$ cat src/rtl/fft_frame_ctrl.sv
`default_nettype none
// ============================================================================
// Module   : fft_frame_ctrl
// Purpose  : Frame sequencer for a parallel N-point FFT core. It collects a
//            serial valid/ready sample stream into one N-sample frame, holds
//            that frame on the core input while the core's fixed latency
//            elapses, captures the N results and replays them as a serial
//            valid/ready stream with a last flag on bin N-1.
// Ports    : clk           - clock, rising edge
//            arst_n        - asynchronous active-low reset
//            s_valid/s_ready/s_data    - input sample stream
//            fft_data_in   - frame to core, element i at [i*SW +: SW]
//            fft_data_out  - core result, same packing
//            m_valid/m_ready/m_data/m_last - output bin stream, bin 0 first
//            busy          - high while waiting on the core or draining
//            frame_cnt     - completed-frame counter (optional, see below)
// Options  : FFT_FRAME_CTRL_FRAME_CNT_EN - when defined, adds the 16-bit
//            frame_cnt output, incremented on every last-bin transfer.
// Revision : 1.0 - initial release
// ============================================================================
module fft_frame_ctrl #(
    parameter int N            = 4,
    parameter int SAMPLE_WIDTH = 16,
    parameter int FFT_LATENCY  = 1
) (
    input  logic                      clk,
    input  logic                      arst_n,
    input  logic                      s_valid,
    input  logic [SAMPLE_WIDTH-1:0]   s_data,
    output logic                      s_ready,
    output logic [N*SAMPLE_WIDTH-1:0] fft_data_in,
    input  logic [N*SAMPLE_WIDTH-1:0] fft_data_out,
    output logic                      m_valid,
    output logic [SAMPLE_WIDTH-1:0]   m_data,
    output logic                      m_last,
    input  logic                      m_ready,
    output logic                      busy
`ifdef FFT_FRAME_CTRL_FRAME_CNT_EN
    ,
    output logic [15:0]               frame_cnt
`endif
);

    localparam int c_idx_w = (N > 1) ? $clog2(N) : 1;
    localparam int c_lat_w = (FFT_LATENCY > 0) ? $clog2(FFT_LATENCY + 1) : 1;
    localparam logic [c_idx_w-1:0] c_last_idx = c_idx_w'(N - 1);
    localparam logic [c_lat_w-1:0] c_lat_init = c_lat_w'(FFT_LATENCY);

    typedef enum logic [1:0] {
        ST_COLLECT = 2'd0,
        ST_WAIT    = 2'd1,
        ST_DRAIN   = 2'd2
    } state_t;

    state_t                      r_state;
    logic [c_idx_w-1:0]          r_wr_idx;
    logic [c_idx_w-1:0]          r_rd_idx;
    logic [c_lat_w-1:0]          r_lat_cnt;
    logic [N*SAMPLE_WIDTH-1:0]   r_in_buf;
    logic [N*SAMPLE_WIDTH-1:0]   r_out_buf;

    logic w_s_fire;
    logic w_m_fire;

    // Handshakes come straight from the state register so neither ready nor
    // valid depends combinationally on the partner's signal.
    assign s_ready     = (r_state == ST_COLLECT);
    assign m_valid     = (r_state == ST_DRAIN);
    assign busy        = (r_state == ST_WAIT) || (r_state == ST_DRAIN);
    assign w_s_fire    = s_valid && s_ready;
    assign w_m_fire    = m_valid && m_ready;

    // in_buf is only written in COLLECT, so the core input is frozen for the
    // whole WAIT period without any extra holding register.
    assign fft_data_in = r_in_buf;
    assign m_data      = r_out_buf[r_rd_idx*SAMPLE_WIDTH +: SAMPLE_WIDTH];
    assign m_last      = m_valid && (r_rd_idx == c_last_idx);

    always_ff @(posedge clk or negedge arst_n) begin
        if (!arst_n) begin
            r_state   <= ST_COLLECT;
            r_wr_idx  <= '0;
            r_rd_idx  <= '0;
            r_lat_cnt <= '0;
            r_in_buf  <= '0;
            r_out_buf <= '0;
        end else begin
            case (r_state)
                ST_COLLECT: begin
                    if (w_s_fire) begin
                        r_in_buf[r_wr_idx*SAMPLE_WIDTH +: SAMPLE_WIDTH] <= s_data;
                        if (r_wr_idx == c_last_idx) begin
                            r_wr_idx  <= '0;
                            r_lat_cnt <= c_lat_init;
                            r_state   <= ST_WAIT;
                        end else begin
                            r_wr_idx  <= r_wr_idx + c_idx_w'(1);
                        end
                    end
                end
                ST_WAIT: begin
                    // Count down the core latency, then sample the result on
                    // the edge where the counter is already zero.
                    if (r_lat_cnt != '0) begin
                        r_lat_cnt <= r_lat_cnt - c_lat_w'(1);
                    end else begin
                        r_out_buf <= fft_data_out;
                        r_state   <= ST_DRAIN;
                    end
                end
                ST_DRAIN: begin
                    if (w_m_fire) begin
                        if (r_rd_idx == c_last_idx) begin
                            r_rd_idx <= '0;
                            r_state  <= ST_COLLECT;
                        end else begin
                            r_rd_idx <= r_rd_idx + c_idx_w'(1);
                        end
                    end
                end
                default: begin
                    r_state <= ST_COLLECT;
                end
            endcase
        end
    end

`ifdef FFT_FRAME_CTRL_FRAME_CNT_EN
    logic [15:0] r_frame_cnt;

    // Free-running modulo-2^16 count of completed output frames.
    always_ff @(posedge clk or negedge arst_n) begin
        if (!arst_n) begin
            r_frame_cnt <= 16'h0000;
        end else if (w_m_fire && m_last) begin
            r_frame_cnt <= r_frame_cnt + 16'h0001;
        end
    end

    assign frame_cnt = r_frame_cnt;
`endif

endmodule
`default_nettype wire
$ cat config.mk
export PLATFORM = ihp-sg13g2
export DESIGN_NAME = fft_frame_ctrl
export DESIGN_NICKNAME = d
export VERILOG_FILES = /design/src/rtl/fft_frame_ctrl.sv
export SDC_FILE = /design/constraint.sdc
export NUM_CORES = 1
export LEC_CHECK = 0
export BUFFER_PORTS_ARGS = -buffer_cell sg13g2_buf_2
export CAP_MARGIN = 20
export CORE_UTILIZATION = 47
export DETAILED_ROUTE_END_ITERATION = 10
export GPL_ROUTABILITY_DRIVEN = 1
export PLACE_DENSITY_LB_ADDON = 0.08
export SETUP_SLACK_MARGIN = 0.2
export SYNTH_ARGS = -nofsm -noshare
export SYNTH_HDL_FRONTEND = slang
export SYNTH_SLANG_ARGS = --single-unit
$ cat constraint.sdc
create_clock -name clk -period 0.9 [get_ports clk]
set_input_delay 0.09 -clock clk [delete_from_list [all_inputs] [get_ports clk]]
set_output_delay 0.09 -clock clk [all_outputs]
set_load 0.01 [all_outputs]
==> run metrics, run 1 <==
status=finished, violations left; violated checks=fanout limit, setup timing; Avg Cell Area, Syn=31.1 um2; reg2reg setup slack=-0.18 ns; tap cell count=0; gr ovfl total=0; CTS sink cnt=135; Initial DRT Pass Iterations=4; largest family of logic cells by synthesized area=multiplexers; CP max stage cell=mux4_1; clock edge transition at the registers on the reported setup and hold paths=0.02 ns; # IOs=168; final setup fails=149; TritonCTS clock tree=built; critical path depth in cells=4; maximum capacitance violations=0; Buf/Inv on CP=3; number of H-tree levels=5; critical path's top delay family=buffers and inverters; maximum clock path buffer count=3; Crit. Startpoint=r_rd_idx[0]$_DFFE_PN0P_; via count=4180; CP dominant cell by count=buf_8; first-pass GRT wire length=34.6 mm; die area=33200 um2; Antenna Nets Post-Route=0; worst-margin pin slew=0.184 ns; Leak=0.490 uW; Via density=5.45; Rows=38; endpoint class of the critical path=output pin; uppermost layer routed=Metal4; initial antenna violation count=0; Worst Setup Start Kind=flop; Port Buf Inserts=167; total CTS buffers=49; most common cell after layout, fill and taps aside=buf_2; worst skew pair latency=0.37 ns; fin crit share=127%; Residual DRC=0; Synth Register Bits=135; Core Footprint=21100 um2; syn_nets=412; worst setup path endpoint=m_data[6]; setup TNS=-17.69 ns; Critical Path Max Stage Delay=0.22 ns; total chip power=31000 uW; Worst Skew=0.0198 ns; xor/xnor cell area share of the yosys netlist=0.569%; routed length on Metal2=12.8 mm; R2R Path End=fft_data_in[12]$_DFFE_PN0P_; final instance area=16700 um2; cell count of the worst reg-to-reg path=7; DP Area=12200 um2; Max Freq=0.873 GHz; area grow syn2layout=63.9%; Metal3 WL=9.95 mm; crit path kind=flop to output pin; largest cells by area after synthesis=dfrbpq_1 65%, mux2_1 23%, mux4_1 6.0%, buf_8 2.8%, xnor2_1 0.57%; relative slew slack=92.7%; Initial DRC Count=184; pins over their fanout limit=1; share of the yosys chip area belonging to registers=64.9%; layout cell share with drive strength beyond 1=41.7%; count of different cell masters after synthesis=21; cell taking the most area after synthesis=dfrbpq_1; peak supply drop=26.8 mV; mux contribution to synthesized area=28.8%; min-delay worst type=primary input to async pin; Tmin final=1.15 ns; largest net degree at the start of global routing=17; CP Max Fanout=8; compound-cell area share of the yosys netlist=0.320%; Critical Path RT=0.81 ns; Metal4 WL=174 um; Overall Global Routing Usage=9.23%; Finished Core Util=79.2%; fin. max-slew vios=0; Final WS setup=-0.246 ns; cell chain of the critical path=buf_8 > buf_8 > mux4_1 > buf_2; critical path arrival=1.06 ns; commonest non-fill, non-tap cells in the layout=169 x buf_2, 128 x mux2_1, 107 x dfrbpq_1; PwrDens=1850 nW/um2; Detailed Route WL=22.9 mm; post-synth top area share=64.9%; wire per inst=29.9 um; Syn Std Cell Area=10200 um2; Worst R2R Start=r_state[1]$_DFFE_PN0P_; Ys Warns=1; vias in the first global route=4787; Root Buffer=buf_8; fin nets=845; unrepaired setup endpoints after global routing=true; Mapped Cells=328; Placer Congestion=0.548; area share of and/or/nand/nor cells after synthesis=1.58%; fillcell total=693; Initial Util=48.3%; antenna cells=0; dpl hpwl=15.2 mm; Horiz. Die Dim=182 um; die span in y=182 um; Hold Vio Cnt, Final=0
==> worst register-to-register path, stage delays in order (launching register included) <==
cell,delay [ns]
dfrbpq_2,0.18
buf_8,0.07
nor2_2,0.07
buf_1,0.08
buf_1,0.07
and4_2,0.21
buf_8,0.12
mux2_1,0.16
==> area by class of cell <==
| cell class | count | area [um2] | share of cell area [%] |
|---|---|---|---|
| inverters | 4 | 23.6 | 0.141 |
| flip-flops and latches | 135 | 6660 | 39.9 |
| clock inverters | 7 | 38.1 | 0.228 |
| repair buffers | 404 | 5270 | 31.5 |
| clock buffers | 50 | 1510 | 9.04 |
| multi-input cells | 167 | 3210 | 19.2 |
==> sequential cells by signal (all words and copies together) (netlist names) <==
name         cells
fft_data_in     64
r_lat_cnt        1
r_out_buf       64
r_rd_idx         2
r_state          2
r_wr_idx         2
==> cells in the mapped netlist <==
master / n
dfrbpq_1: 135
nand3_1: 3
nor2b_1: 1
nor2_1: 1
and4_1: 2
inv_1: 4
buf_8: 12
nand2_1: 2
mux4_1: 16
nor2_2: 1
a21o_1: 1
mux2_1: 128
buf_2: 4
xnor2_1: 4
nand4_1: 3
buf_4: 2
nand2b_1: 2
and3_1: 1
buf_1: 4
o21ai_1: 1
a22oi_1: 1
==> metal layers <==
metal   vias up  GRT usage, %
Metal2     1944          23.3
Metal1     2207             -
Metal3       29          14.6
Metal4        0             0
Metal5        -             0
==> power by group <==
group,internal [uW],switching [uW]
registers,12400,1160
logic,6650,3290
clock network,5300,2180
total,24400,6630
==> logic make-up (layout without fill, tap and decap cells) <==
| kind of cell | Yosys count | in the layout |
|---|---|---|
| AND/OR/NAND/NOR | 16 | 16 |
| flip-flops | 135 | 135 |
| AO/OA/AOI/OAI | 3 | 3 |
| XOR/XNOR | 4 | 4 |
| buffers and inverters | 26 | 465 |
| multiplexers | 144 | 144 |
==> repair_timing <==
| action | in CTS | in global routing |
|---|---|---|
| endpoints found under the hold margin | 133 | 0 |
| gates resized for setup | 75 | 44 |
| cloned | 0 | 0 |
| pin swaps | 7 | 3 |
| hold buffers | 82 | 0 |
| setup buffers | 68 | 15 |
| setup endpoints to repair | 217 | 219 |
==> metrics by stage <==
step	hold WS (ns)	setup slack, ns	cells
floorplan	0.187	-0.0290	328
global placement	0.280	-0.0367	545
detailed placement	0.280	-0.0975	545
CTS	0.0603	-0.267	752
global route	0.0821	-0.301	767
finish	0.0929	-0.246	767
==> worst min-delay path by stage <==
stage	start	end	cells after the start
2_1_floorplan	arst_n	fft_data_in[0]$_DFFE_PN0P_	0
3_3_place_gp	fft_data_out[59]	r_out_buf[59]$_DFFE_PN0P_	2
3_5_place_dp	fft_data_out[43]	r_out_buf[43]$_DFFE_PN0P_	2
4_1_cts	s_valid	r_state[0]$_DFFE_PN0P_	4
5_1_grt	arst_n	fft_data_in[47]$_DFFE_PN0P_	2
6_report	arst_n	fft_data_in[4]$_DFFE_PN0P_	2
Power figures use the tool's default switching activity.
==> run 2: changes to the inputs <==
--- a/config.mk
+++ b/config.mk
@@ -7,10 +7,11 @@
 export LEC_CHECK = 0
 export BUFFER_PORTS_ARGS = -buffer_cell sg13g2_buf_2
 export CAP_MARGIN = 20
-export CORE_UTILIZATION = 47
+export CORE_UTILIZATION = 30
 export DETAILED_ROUTE_END_ITERATION = 10
 export GPL_ROUTABILITY_DRIVEN = 1
 export PLACE_DENSITY_LB_ADDON = 0.08
+export RECOVER_POWER = 50
 export SETUP_SLACK_MARGIN = 0.2
 export SYNTH_ARGS = -nofsm -noshare
 export SYNTH_HDL_FRONTEND = slang
==> run metrics, run 2 (synthesis results as in run 1) <==
maximum clock path buffer count=3 (unchanged); Finished Core Util=50.3% (-29 points); layout cell share with drive strength beyond 1=40.8% (-0.88 points); # IOs=168 (unchanged); fin crit share=128% (+0.48 points); R2R Path End=r_lat_cnt$_DFFE_PN0P_; antenna cells=0 (unchanged); pins over their fanout limit=1 (unchanged); Final WS setup=-0.250 ns (-0.00436 ns); endpoint class of the critical path=flop; Worst Skew=0.00400 ns (-0.0158 ns); Antenna Nets Post-Route=0 (unchanged); vias in the first global route=4661 (-2.6%); Placer Congestion=0.538 (-1.9%); Via density=5.37 (-1.5%); setup TNS=-23.41 ns (-5.72 ns); Worst R2R Start=r_state[1]$_DFFE_PN0P_; violated checks=fanout limit, setup timing; cell count of the worst reg-to-reg path=12 (+5); crit path kind=flop to flop; hold_sp=s_valid; CP Max Fanout=2 (-6); dpl hpwl=16.4 mm (+8.1%); Worst Setup Start Kind=flop; first-pass GRT wire length=34.5 mm (-0.44%); gr ovfl total=0 (unchanged); fin nets=837 (-0.95%); area grow syn2layout=64.5%; final setup fails=151 (+1.3%); Initial DRT Pass Iterations=4 (unchanged); relative slew slack=90.0% (-2.6 points); TritonCTS clock tree=built; critical path arrival=1.38 ns (+0.32 ns); status=finished, violations left; largest net degree at the start of global routing=17 (unchanged); min-delay worst type=primary input to flop; Residual DRC=0 (unchanged); Tmin final=1.15 ns (+0.00436 ns); worst-margin pin slew=0.250 ns (+0.0663 ns); Rows=48 (+26%); initial antenna violation count=0 (unchanged); Initial DRC Count=127 (-31%); Horiz. Die Dim=219 um (+20%); reg2reg setup slack=-0.25 ns (-0.07 ns); Hold Path Stages=5; Leak=1.23 uW (+150%); commonest non-fill, non-tap cells in the layout=142 x buf_2, 128 x mux2_1, 99 x buf_1; Overall Global Routing Usage=6.40% (-2.8 points); Core Footprint=33400 um2 (+58%); clock edge transition at the registers on the reported setup and hold paths=0.03 ns (about the same); PwrDens=1860 nW/um2 (+0.30%); Initial Util=30.6% (-18 points); die span in y=219 um (+20%); most common cell after layout, fill and taps aside=buf_2; unrepaired setup endpoints after global routing=true; Root Buffer=buf_8; Max Freq=0.870 GHz (-0.38%); total CTS buffers=49 (unchanged); tap cell count=0 (unchanged); fin. max-slew vios=0 (unchanged); maximum capacitance violations=0 (unchanged); number of H-tree levels=5 (unchanged); Critical Path RT=1.13 ns (+0.32 ns); wire per inst=30.9 um (+3.3%); Port Buf Inserts=167 (unchanged); via count=4076 (-2.5%); die area=48100 um2 (+45%); Detailed Route WL=23.4 mm (+2.2%); peak supply drop=17.9 mV (-33%); WHS Endpoint=r_state[0]$_DFFE_PN0P_; Hold Vio Cnt, Final=0 (unchanged); CTS sink cnt=135 (unchanged); worst skew pair latency=0.36 ns (about the same)
==> run 2: cell count changes in the layout (fill, tap and decap cells not counted), moves of 2 or more <==
| cell | previous run | this run |
|---|---|---|
| buf_1 | 89 | 99 |
| buf_2 | 169 | 142 |
| buf_8 | 82 | 88 |
| dfrbpq_1 | 107 | 96 |
| dfrbpq_2 | 28 | 39 |
| dlygate4sd3_1 | 82 | 84 |
==> run 2: cell type report <==
class                   instances  area [um2]
inverters                       4        23.6
repair buffers                396        5320
clock inverters                 7        38.1
fillers                      1769       16600
multi-input cells             167        3200
clock buffers                  50        1510
flip-flops and latches        135        6680
==> run 2: how the worst max path moves through the flow <==
| stage | start | to | depth (start not counted) |
|---|---|---|---|
| floorplan | r_state[1]$_DFFE_PN0P_ | fft_data_in[22]$_DFFE_PN0P_ | 5 |
| global placement | r_state[1]$_DFFE_PN0P_ | fft_data_in[37]$_DFFE_PN0P_ | 5 |
| detailed placement | r_state[1]$_DFFE_PN0P_ | fft_data_in[32]$_DFFE_PN0P_ | 6 |
| CTS | r_rd_idx[0]$_DFFE_PN0P_ | m_data[15] | 3 |
| global route | r_state[1]$_DFFE_PN0P_ | r_lat_cnt$_DFFE_PN0P_ | 12 |
| finish | r_state[1]$_DFFE_PN0P_ | r_lat_cnt$_DFFE_PN0P_ | 12 |
==> run 2: layer usage <==
metal / wire (um) / up-vias / track usage, %
Metal4: 63 / 0 / 0
Metal2: 13200 / 1878 / 16.0
Metal1: - / 2188 / -
Metal5: 0 / - / 0
Metal3: 10200 / 10 / 10.2
==> run 2: timing repair <==
item | in CTS | in global routing
hold buffers | 82 | 2
endpoints found under the hold margin | 134 | 3
pin swaps | 9 | 2
resized for setup | 88 | 51
setup buffers | 59 | 15
endpoints found under the setup margin | 217 | 219
==> run 2: worst max-delay path, cell delays in order (launching register included) <==
cell      delay [ns]
dfrbpq_2        0.18
buf_2           0.07
buf_1           0.06
buf_1           0.07
buf_2           0.07
buf_1           0.06
buf_1           0.06
buf_1           0.07
buf_1           0.07
buf_2           0.08
inv_2           0.03
nand4_1         0.10
a22oi_1         0.10
==> run 2: power breakdown <==
group | total, uW | switching, uW | internal, uW
Sequential | 13600 | 1170 | 12500
Combinational | 10100 | 3190 | 6900
Clock | 7470 | 2180 | 5300
Total | 31200 | 6540 | 24700
==> run 2: metrics by stage <==
stage	setup WS (ns)	hold WS (ns)	instance area (um2)	cells	power, uW
2_1_floorplan	-0.0290	0.187	10500	328	18000
3_3_place_gp	-0.0581	0.279	12300	544	20900
3_5_place_dp	-0.0878	0.279	12300	544	21000
4_1_cts	-0.277	0.000872	16300	742	30600
5_1_grt	-0.323	0.0773	16800	759	32600
6_report	-0.250	0.0828	16800	759	31200
==> run 3: changes to the inputs <==
==> constraint.sdc (replaced) <==
create_clock -name clk -period 1.25 [get_ports clk]
set_input_delay 0.125 -clock clk [delete_from_list [all_inputs] [get_ports clk]]
set_output_delay 0.125 -clock clk [all_outputs]
set_load 0.01 [all_outputs]
==> run metrics, run 3 (synthesis results as in run 1) <==
most common cell after layout, fill and taps aside=buf_2; # IOs=168 (unchanged); Max Freq=0.849 GHz; Root Buffer=buf_8; Residual DRC=0 (unchanged); vias in the first global route=4349 (-6.7%); fin nets=762 (-9.0%); Leak=1.29 uW (+4.8%); Finished Core Util=45.2% (-5.1 points); worst skew pair latency=0.37 ns (about the same); CTS sink cnt=135 (unchanged); part of the power in the clock network=26.3% (+2.3 points); Horiz. Die Dim=219 um (unchanged); via count=3727 (-8.6%); Hold Vio Cnt, Final=0 (unchanged); dpl hpwl=16.5 mm (+0.36%); CP Max Fanout=4 (+2); Core Footprint=33400 um2 (unchanged); Detailed Route WL=21.9 mm (-6.7%); tap cell count=0 (unchanged); maximum clock path buffer count=3 (unchanged); Rows=48 (unchanged); routed length on Metal2=11.2 mm (-15%); fin. max-slew vios=0 (unchanged); final setup fails=0 (-100%); PwrDens=1350 nW/um2 (-27%); status=finished, violations left; cell chain of the critical path=buf_4 > mux4_1 > buf_2; setup TNS=0 ns (+23.41 ns); Placer Congestion=0.534 (-0.61%); die area=48100 um2 (unchanged); pins over their fanout limit=1 (unchanged); number of H-tree levels=5 (unchanged); die span in y=219 um (unchanged); Via density=5.46 (+1.6%); uppermost layer routed=Metal4; Metal4 WL=18 um (-71%); peak supply drop=60.1 mV (+240%); antenna cells=0 (unchanged); violated checks=fanout limit; Reg power frac=47.2% (+3.5 points); gr ovfl total=0 (unchanged); Initial Util=30.6% (unchanged); maximum capacitance violations=0 (unchanged); switching share of total power=21.0% (about the same); layout cell share with drive strength beyond 1=31.5% (-9.4 points); worst-margin pin slew=0.248 ns (-0.00274 ns); Initial DRC Count=128 (+0.79%); wire per inst=32.0 um (+3.6%); area grow syn2layout=47.7%; CP max stage cell=dfrbpq_2; clock edge transition at the registers on the reported setup and hold paths=0.02 ns (about the same); total CTS buffers=49 (unchanged); crit path kind=flop to output pin; relative slew slack=90.1% (+0.11 points); Worst Skew=0.00482 ns (+0.000819 ns); Int Power=16100 uW (-35%); Critical Path Max Stage Delay=0.23 ns (+0.05 ns); largest net degree at the start of global routing=17 (unchanged); Antenna Nets Post-Route=0 (unchanged); endpoint class of the critical path=output pin; Psw=4270 uW (-35%); fin crit share=94.3%; Initial DRT Pass Iterations=4 (unchanged); Gate power share=26.5% (-5.8 points); Worst Setup Start Kind=flop; TritonCTS clock tree=built; Metal3 WL=10.7 mm (+4.3%); Port Buf Inserts=167 (unchanged); min-delay worst type=primary input to async pin; initial antenna violation count=0 (unchanged); Critical Path RT=1.12 ns (about the same); critical path arrival=1.05 ns (-0.33 ns); Overall Global Routing Usage=6.14% (-0.26 points); commonest non-fill, non-tap cells in the layout=135 x buf_2, 133 x dfrbpq_1, 128 x mux2_1; first-pass GRT wire length=32.7 mm (-5.2%); unrepaired setup endpoints after global routing=true; Tmin final=1.18 ns
==> run 3: cell count changes in the layout (fill, tap and decap cells not counted), moves of 2 or more <==
cell and change:
nand2_1 +2, buf_8 -38, dfrbpq_1 +37, dfrbpq_2 -37
nor2_2 -2, buf_4 +5, nand2_2 -2, dlygate4sd3_1 -2
buf_1 -22, buf_2 -7, nor2_1 +2, buf_16 -12
==> run 3: layout make-up <==
| type | instances | area [um2] |
|---|---|---|
| fill | 1882 | 18300 |
| clock inverter | 7 | 38.1 |
| timing repair buffer | 321 | 3700 |
| multi-input combinational | 167 | 3180 |
| sequential | 135 | 6620 |
| inverter | 4 | 21.8 |
| clock buffer | 49 | 1500 |
==> run 3: metrics by stage <==
step | hold slack [ns] | instance area, um2 | cells | worst slack (ns) | power, uW
3_3_place_gp | 0.304 | 11800 | 527 | 0.0525 | 14700
5_1_grt | 0.136 | 15100 | 683 | 0.000722 | 21300
3_5_place_dp | 0.308 | 11800 | 527 | 0.0324 | 14700
6_report | 0.120 | 15100 | 683 | 0.0717 | 20400
4_1_cts | 0.0500 | 14900 | 677 | 0.0374 | 20500
2_1_floorplan | 0.222 | 10200 | 328 | 0.288 | 12700
==> run 3: path summary, 6_finish.rpt <==
path	startpoint	to	slack, ns	cells past startpoint
worst max-delay path	r_rd_idx[0]$_DFFE_PN0P_	m_data[14]	0.07	3
worst min-delay path	arst_n	r_out_buf[61]$_DFFE_PN0P_	0.12	1
worst max register to register	r_state[1]$_DFFE_PN0P_	fft_data_in[35]$_DFFE_PN0P_	0.10	6
worst min register to register	fft_data_in[47]$_DFFE_PN0P_	fft_data_in[47]$_DFFE_PN0P_	0.31	1
max in group asynchronous	arst_n	fft_data_in[34]$_DFFE_PN0P_	0.47	4
min in group clk	fft_data_out[3]	r_out_buf[3]$_DFFE_PN0P_	0.31	3
==> run 3: worst max-delay path: cells and delay by family, from the launching register on <==
family                 cells  cell delay, ns
buffers and inverters      2            0.22
multiplexers               1            0.23
flip-flops                 1            0.23
==> run 3: power by group through the flow <==
| stage | Combinational, uW | Sequential [uW] | Clock, uW |
|---|---|---|---|
| 6_report | 5390 | 9620 | 5360 |
| 5_1_grt | 5830 | 9840 | 5650 |
| 4_1_cts | 5390 | 9700 | 5430 |
| 3_5_place_dp | 5000 | 9710 | 0 |
| 3_3_place_gp | 4980 | 9700 | 0 |
| 2_1_floorplan | 3080 | 9620 | 0 |
==> run 3: repair_timing <==
| item | in CTS | in global routing |
|---|---|---|
| hold buffers | 82 | 0 |
| setup endpoints to repair | 127 | 125 |
| pin swaps | 4 | 6 |
| setup buffers | 12 | 6 |
| endpoints found under the hold margin | 133 | 0 |
| resized for setup | 27 | 32 |
==> run 3: per-layer routing <==
metal   track usage (%)  up-vias
Metal5                0        -
Metal4                0        0
Metal3             10.7       10
Metal2             14.1     1679
Metal1                -     2038
